## src/rtl/rom_arbiter.sv

```systemverilog
// Round-robin arbiter sharing one synchronous ROM read port between requesters.
// A tag pipeline matched to the ROM latency routes each word back to its issuer.
module rom_arbiter #(
    parameter int N_REQ       = 2,
    parameter int ADDR_W      = 8,
    parameter int DATA_W      = 16,
    parameter int ROM_LATENCY = 1
) (
    input  logic                    clk,
    input  logic                    rst,
    input  logic [N_REQ-1:0]        req,
    input  logic [N_REQ*ADDR_W-1:0] addr,
    input  logic                    freeze,
    input  logic [DATA_W-1:0]       rom_value,
    output logic [ADDR_W-1:0]       rom_address,
    output logic [N_REQ-1:0]        gnt,
    output logic [N_REQ-1:0]        rsp_valid,
    output logic [N_REQ*DATA_W-1:0] rsp_data,
    output logic                    busy
);

    localparam int ID_W = (N_REQ > 1) ? $clog2(N_REQ) : 1;

    logic [ID_W-1:0]        last;
    logic [ID_W-1:0]        win;
    logic                   found;
    logic                   grant;
    logic                   busy_next;
    logic [ROM_LATENCY-1:0] tag_v;
    logic [ID_W-1:0]        tag_id [ROM_LATENCY];

    // Two passes: indices above the last winner first, then wrap around.
    always_comb begin
        found = 1'b0;
        win   = '0;
        for (int i = 0; i < N_REQ; i++) begin
            if (!found && req[i] && ID_W'(i) > last) begin
                found = 1'b1;
                win   = ID_W'(i);
            end
        end
        for (int i = 0; i < N_REQ; i++) begin
            if (!found && req[i] && ID_W'(i) <= last) begin
                found = 1'b1;
                win   = ID_W'(i);
            end
        end
    end

    assign grant = found && !freeze;

    // The output-stage tag is delivered this edge, so it does not count.
    always_comb begin
        busy_next = grant;
        for (int k = 0; k < ROM_LATENCY - 1; k++) begin
            busy_next = busy_next | tag_v[k];
        end
    end

    always_ff @(posedge clk) begin
        if (rst) begin
            rom_address <= '0;
            gnt         <= '0;
            rsp_valid   <= '0;
            rsp_data    <= '0;
            busy        <= 1'b0;
            last        <= ID_W'(N_REQ - 1);
            tag_v       <= '0;
            for (int k = 0; k < ROM_LATENCY; k++) begin
                tag_id[k] <= '0;
            end
        end else begin
            gnt       <= '0;
            rsp_valid <= '0;
            busy      <= busy_next;
            if (grant) begin
                last <= win;
                for (int i = 0; i < N_REQ; i++) begin
                    if (win == ID_W'(i)) begin
                        gnt[i]      <= 1'b1;
                        rom_address <= addr[i*ADDR_W +: ADDR_W];
                    end
                end
            end
            tag_v[0]  <= grant;
            tag_id[0] <= win;
            for (int k = 1; k < ROM_LATENCY; k++) begin
                tag_v[k]  <= tag_v[k-1];
                tag_id[k] <= tag_id[k-1];
            end
            if (tag_v[ROM_LATENCY-1]) begin
                for (int i = 0; i < N_REQ; i++) begin
                    if (tag_id[ROM_LATENCY-1] == ID_W'(i)) begin
                        rsp_valid[i]                 <= 1'b1;
                        rsp_data[i*DATA_W +: DATA_W] <= rom_value;
                    end
                end
            end
        end
    end

endmodule

```

## config.mk

```make
export PLATFORM = ihp-sg13g2
export DESIGN_NAME = rom_arbiter
export DESIGN_NICKNAME = d
export VERILOG_FILES = /design/src/rtl/rom_arbiter.sv
export SDC_FILE = /design/constraint.sdc
export NUM_CORES = 1
export LEC_CHECK = 0
export ABC_AREA = 1
export BUFFER_PORTS_ARGS = -buffer_cell sg13g2_buf_2
export CORE_ASPECT_RATIO = 1.1
export CORE_MARGIN = 17
export CORE_UTILIZATION = 40
export DETAILED_ROUTE_END_ITERATION = 8
export PLACE_DENSITY = 0.69
export SYNTH_ARGS = -nofsm -noshare
export SYNTH_HDL_FRONTEND = slang
export SYNTH_SLANG_ARGS = --single-unit
```

## constraint.sdc

```tcl
create_clock -name clk -period 0.8 [get_ports clk]
set_input_delay 0.12 -clock clk [delete_from_list [all_inputs] [get_ports clk]]
set_output_delay 0.12 -clock clk [all_outputs]
set_load 0.05 [all_outputs]
```

; ---- Yosys cells after proc, flatten, opt, wreduce, memory -nomap -nowiden
; Memories as Yosys holds them, arrays and structs flattened.
; Cells that the tools add are included.
[word_totals]
ff_bits = 46
mem_bits_rw = 1
in_bits = 37
out_inout_bits = 45
word_cells = 41
n_memories = 1
[classes]
magnitude_cmp = 2
n_mux = 15
n_bitwise = 3
reduce_logical = 13
[memory_table]
columns = memory, words, width, rd, rd_clocked_by_memory_dff, wr, line
row1 = tag_id, 1, 1, 1, 0, 1, 30  ; logic [ID_W-1:0] tag_id [ROM_LATENCY];
[ops]
columns = cell, count
row1 = $mux W1, 14
row2 = $mux W8, 1
row3 = $logic_and A1 B1 Y1, 5
row4 = $reduce_and A2 Y1, 2
row5 = $reduce_or A2 Y1, 2
row6 = $logic_not A1 Y1, 3
row7 = $not A1 Y1, 3
row8 = $gt A1 B1 Y1 const A, 1
row9 = $le A1 B1 Y1 const A, 1
row10 = $reduce_or A1 Y1, 1

; ---- Logic depth before layout (Yosys ltp)
; Gate-level depths: netlist of run 1.
[logic_depth]
depth_word = 13
mapped_depth = 7

; ---- Worst setup path before layout of run 1
; Ideal clock, no wire load.
[synth_path]
path_type = reg-to-reg
startpoint = register tag_v
endpoint = register rsp_data[10]
setup_time_ns = 0.124
t_arrival_ns = 0.772
required_ns = 0.676
setup_slack_ns = -0.097
stages_incl_launch_ff = 6
path_buffers = 2
cell_sequence = dfrbpq_1 > nor2b_1 > buf_2 > buf_8 > o21ai_1 > a21oi_1
[synth_between]
elab_chain_len = 1
[synth_lines]
columns = element, line
row1 = from (decl), 29  ; logic [ROM_LATENCY-1:0] tag_v;
row2 = "from (signal, indexed assignment)", 88  ; tag_v[k] <= tag_v[k-1];
row3 = $reduce_and A2 Y1 (no line), --
row4 = "to (signal, indexed assignment)", 95  ; rsp_data[i*DATA_W +: DATA_W] <= rom_value;
row5 = to (decl), 18  ; output logic [N_REQ*DATA_W-1:0] rsp_data,
; Every way passes these cells.
; A chain may end at the register's enable or synchronous reset.

; ---- Worst setup path in the final report of run 1
[layout_path]
startpoint = register tag_v
endpoint = register rsp_data[8]
; The elaborated chain is that of the path after synthesis.

==> metrics.txt, run 1 <==
FMAX=between 1 and 1.5 GHz; vias in the first global route=approximately 1.8k; arrival time at the worst endpoint=between 0.8 and 0.9 ns; core area=8570 µm²; Max Cap Viol=0; Final Hold Viols=0; status=finished, final reports clean; PwrDens=approximately 960 nW/µm²; Post-Syn Area per Cell=between 15 and 20 µm²; Ports=between 80 and 90; maximum clock path buffer count=2; Post-DRT Antenna Nets=0; H-tree depth=3; total power draw=between 4 and 5 mW; share of cells above drive strength 1=0.333; vias per cell=~4.8; Cells after Synth=just over 200; internal power=roughly 4 mW; Seq. cell area=between 2000 and 2500 µm²; Switching Power=910 µW; Leak Pwr=about 240 nW; initial antenna violation count=0; setup ws final=~0.046 ns; Max Fanout on Critical Path=8; DRT Pass-1 Iters=4; Num CTS Buffers=9; DRC marker count from the first detailed-route iteration=66; sequential-to-total area share from yosys stat=0.631; Total GRT Usage=0.0622; worst slew pin tran=between 0.15 and 0.2 ns; most frequent cells in the layout=buf_2, tiehi, dfrbpq_1, a21oi_1, o21ai_1; CTS Root Cell=buf_4; post-synth cell types=18; routed vias=approximately 1.7k; commonest non-fill, non-tap cell in the layout=buf_2; combinational share of power=0.113; Setup Skew=roughly 0.0055 ns; CTS tree=built; multi-input logic area=roughly 1100 µm²; RSZ-0062 raised after global routing=yes; Tapcell Cnt=0; Net Sw Frac=0.185; Tightest Hold Check Type=input pin to flop; Place WS=-0.0104 ns; clock latency on the worst-skew pair=0.23 ns; Horiz. Die Dim=between 100 and 150 µm; FP Rows=25; wire per inst=~20 µm; largest net degree at the start of global routing=9; synth warn=1; Initial Utilization=0.425; # clock sinks=47; GP Congestion=0.523; Setup violations, final=0; dpl hpwl=5960 µm; Area Overhead vs Synth=40.4%; Reg2Reg Depth=5; final wirelength=7380 µm; diodes inserted=0; Seq pwr share=0.679; worst rel slew slack=0.921; hold depth=2; post-synthesis register bit count=47; DR DRC count=0; cell area after synthesis=~3600 µm²; fin crit share=0.943; crit end category=flop; first-pass GRT wire length=11400 µm; clock slew at reported path FFs=~0.050 ns; minimum clock period=~0.75 ns; max-fanout violation count=0; critical path class=flop to flop; CP Launch Type=flop; gr ovfl total=0; # fillers=about 500; Final Slew Violations=0; clock share of power=0.208; PortBufs=approximately 80; CP required=~0.90 ns; height of the chip=roughly 130 µm; Worst IR Drop VDD=roughly 12 mV; Final #Nets=395; die area=16800 µm²
kinds of logic (layout without fill, tap and decap cells):
kind of cell    count (synthesis)  in the layout  share of synthesized area
compound gates                 65             65                      0.162
buf+inv                        32            147                     0.0731
flops                          47             47                      0.631
other cells                     1             47                    0.00199
simple gates                   57             57                      0.132
metal layers:
layer   GRT usage  routed length (µm)  vias up
Metal4          0                  79        0
Metal1          -                   -      980
Metal3     0.0915                3040       20
Metal5          0                   0        -
Metal2      0.168                4260      742
sequential cells by signal (all words and copies together) (netlist names):
register,count
rsp_data,32
rom_address,8
gnt,2
rsp_valid,2
last,1
tag_id,1
tag_v,1
critical path: stages (launching register included):
cell      delay [ns]
dfrbpq_2        0.20
nor2b_2         0.13
buf_8           0.10
buf_8           0.08
o21ai_1         0.06
a21oi_1         0.07
path summary, 6_finish.rpt:
| path | startpoint | endpoint | slack (ns) |
|---|---|---|---|
| setup / recovery | tag_v | rsp_data[8] | 0.05 |
| setup reg to reg | tag_v | rsp_data[8] | 0.05 |
| hold / removal | rst | tag_id[0] | 0.07 |
| hold reg to reg | rom_address[1] | rom_address[1] | 0.29 |
per-stage QoR:
step	area, µm²	cells	util	hold WS [ns]	setup TNS (ns)
finish	5120	363	0.597	0.0664	0
floorplan	3980	248	-	0.176	-0.136
detailed placement	4890	343	0.570	0.284	-0.0151
global placement	4890	343	0.570	0.285	0
global route	5120	363	0.597	0.0512	-0.0616
CTS	5070	359	0.591	0.0549	0
power by group through the flow:
stage	Sequential, mW	Combinational, mW	Clock [mW]
2_1_floorplan	3.53	0.171	0
3_3_place_gp	3.37	0.539	0
3_5_place_dp	3.37	0.545	0
4_1_cts	3.33	0.547	1.06
5_1_grt	3.34	0.604	1.14
6_report	3.33	0.555	1.02
final cells by class:
cell class | instances | area share
Sequential cell | 47 | 0.450
Timing Repair Buffer | 111 | 0.214
Multi-Input combinational cell | 122 | 0.210
Tie cell | 47 | 0.0666
Clock buffer | 15 | 0.0340
Inverter | 20 | 0.0230
Clock inverter | 1 | 0.00106
synth_stat cells:
| cell type | instances | area, µm² |
|---|---|---|
| buf_1 | 2 | 14.5 |
| nand3_1 | 18 | 163 |
| nand2_1 | 27 | 196 |
| nor2_1 | 2 | 14.5 |
| tiehi | 1 | 7.26 |
| nor2_2 | 3 | 32.7 |
| buf_4 | 1 | 14.5 |
| inv_2 | 2 | 14.5 |
| nor2b_1 | 1 | 9.07 |
| and2_1 | 3 | 27.2 |
| inv_1 | 18 | 98.0 |
| o21ai_1 | 32 | 290 |
| buf_8 | 3 | 70.8 |
| nand2_2 | 2 | 21.8 |
| buf_2 | 6 | 54.4 |
| nor3_2 | 1 | 16.3 |
| a21oi_1 | 33 | 299 |
| dfrbpq_1 | 47 | 2300 |
what timing repair did:
item,in CTS,in global routing
hold buffers,0,0
hold endpoints to repair,0,0
setup buffers,0,4
endpoints found under the setup margin,3,33
gates resized for setup,1,8
pin swaps,0,1
Power figures use the tool's default switching activity.
==> run 2, diff against run 1 <==
--- a/config.mk
+++ b/config.mk
@@ -7,11 +7,13 @@
 export LEC_CHECK = 0
 export ABC_AREA = 1
 export BUFFER_PORTS_ARGS = -buffer_cell sg13g2_buf_2
+export CELL_PAD_IN_SITES_DETAIL_PLACEMENT = 0
+export CELL_PAD_IN_SITES_GLOBAL_PLACEMENT = 1
 export CORE_ASPECT_RATIO = 1.1
 export CORE_MARGIN = 17
-export CORE_UTILIZATION = 40
+export CORE_UTILIZATION = 35
 export DETAILED_ROUTE_END_ITERATION = 8
-export PLACE_DENSITY = 0.69
+export PLACE_DENSITY = 0.76
 export SYNTH_ARGS = -nofsm -noshare
 export SYNTH_HDL_FRONTEND = slang
 export SYNTH_SLANG_ARGS = --single-unit
==> run 2 against run 1 <==
Effect of this change:
- die area is 10% higher
- clock power about the same
- cell area increased by 1.7%
==> metrics.txt, run 2 (synthesis results as in run 1) <==
CTS hold repair buffers=0 (unchanged); die area=18500 µm² (+10%); first-pass GRT wire length=11400 µm (-0.12%); # clock sinks=47 (unchanged); Final Slew Violations=0 (unchanged); Tapcell Cnt=0 (unchanged); DR DRC count=0 (unchanged); top flop regs=rsp_data x32, rom_address x8; Setup violations, final=0 (unchanged); PwrDens=949 nW/µm² (-1.0%); critical path class=flop to flop; Tightest Hold Check Type=input pin to flop; Ports=82 (unchanged); RR Endpoint=rsp_data[13]; max-fanout violation count=0 (unchanged); wire per inst=21.1 µm (+4.0%); diodes inserted=0 (unchanged); Seq. cell area=2310 µm² (about the same); Reg2Reg Depth=5 (unchanged); routed vias=1703 (-2.2%); Horiz. Die Dim=131 µm (+5.0%); Setup Skew=0.00749 ns (+0.00201 ns); CTS Root Cell=buf_4; worst slew pin tran=0.214 ns (+0.0172 ns); total power draw=4.94 mW (+0.65%); PortBufs=81 (unchanged); # fillers=594 (+22%); minimum clock period=0.758 ns (+0.00391 ns); Leak Pwr=319 nW (+34%); H-tree depth=3 (unchanged); maximum clock path buffer count=2 (unchanged); post-route cell area=5210 µm² (+1.7%); worst rel slew slack=0.915 (-0.00687); final wirelength=7630 µm (+3.4%); most frequent cells in the layout=buf_2, tiehi, dfrbpq_1, a21oi_1, o21ai_1; height of the chip=141 µm (+5.2%); Worst IR Drop VDD=8.01 mV (-33%); Total GRT Usage=0.0568 (-0.00543); arrival time at the worst endpoint=0.86 ns (about the same); multi-input logic area=1080 µm² (unchanged); dpl hpwl=6200 µm (+4.1%); CP required=0.91 ns (about the same); gr ovfl total=0 (unchanged); Post-Place Cell Area=4960 µm² (+1.6%); CP Launch Type=flop; largest net degree at the start of global routing=9 (unchanged); CTS tree=built; Post-DRT Antenna Nets=0 (unchanged); r2r setup slk=0.04 ns (about the same); crit end category=flop; FMAX=1.32 GHz (-0.52%); Max Fanout on Critical Path=8 (unchanged); hold depth=2 (unchanged); GP Congestion=0.488 (-6.7%); commonest non-fill, non-tap cell in the layout=buf_2; Final Hold Viols=0 (unchanged); Final #Nets=393 (-0.51%); Hold Path End=tag_id[0]; DRT Pass-1 Iters=4 (unchanged); vias per cell=4.72 (-1.7%); status=finished, final reports clean; Area Overhead vs Synth=42.7%; DRC marker count from the first detailed-route iteration=79 (+20%); share of cells above drive strength 1=0.341 (+0.00739); Num CTS Buffers=9 (unchanged); core area=9900 µm² (+15%); vias in the first global route=1756 (-3.0%); Max Cap Viol=0 (unchanged); initial antenna violation count=0 (unchanged); Worst R2R Start=tag_v; clock slew at reported path FFs=0.05 ns (about the same); min-delay src=rst; fin crit share=0.948 (+0.00489); FP Rows=27 (+8.0%); Initial Utilization=0.369 (-0.0569); clock latency on the worst-skew pair=0.23 ns (about the same); max reg flops=32 (unchanged); largest register by flop count=rsp_data; final core occ=0.526 (-0.0712); RSZ-0062 raised after global routing=no
-- run 2: layout make-up --
class / instances / area share
multi-input combinational: 122 / 0.207
tie: 47 / 0.0655
clock inverter: 1 / 0.00105
inverter: 20 / 0.0223
clock buffer: 15 / 0.0335
sequential: 47 / 0.443
timing repair buffer: 109 / 0.227
-- run 2: routing by layer --
layer | wire (µm) | GRT usage | vias to the layer above
Metal5 | 0 | 0 | -
Metal4 | 81 | 0 | 0
Metal1 | - | - | 979
Metal3 | 3070 | 0.0831 | 16
Metal2 | 4480 | 0.154 | 708
-- run 2: what timing repair did --
action / 4_1_cts / 5_1_grt
setup endpoints to repair: 2 / 13
setup buffers: 0 / 3
resized for setup: 2 / 6
-- run 2: critical path, cell delays in order (launching register included) --
cell and delay (ns):
dfrbpq_2 0.20, nor2b_2 0.12, buf_8 0.10, buf_4 0.10
o21ai_1 0.06, a21oi_1 0.06
-- run 2: how the worst max path moves through the flow --
| stage | slack [ns] | end | from |
|---|---|---|---|
| detailed placement | 0.004 | rsp_data[13] | tag_v |
| global placement | 0.02 | rom_address[7] | req[0] |
| finish | 0.04 | rsp_data[13] | tag_v |
| CTS | 0.01 | rom_address[6] | last |
| global route | 0.0007 | rsp_data[3] | tag_v |
| floorplan | -0.01 | rsp_data[10] | tag_v |
-- run 2: where the power goes --
part / switching [mW] / internal, mW / total (mW)
logic: 0.358 / 0.217 / 0.575
registers: 0.0346 / 3.30 / 3.33
clock network: 0.529 / 0.502 / 1.03
total: 0.922 / 4.02 / 4.94
-- run 2: through the flow --
step	setup slack (ns)	cells	TNS, ns	hold WS, ns
finish	0.0418	361	0	0.0519
global route	0.000728	361	0	0.0365
CTS	0.0142	358	0	0.0404
detailed placement	0.00395	342	0	0.283
global placement	0.0191	342	0	0.281
floorplan	-0.0109	248	-0.136	0.176
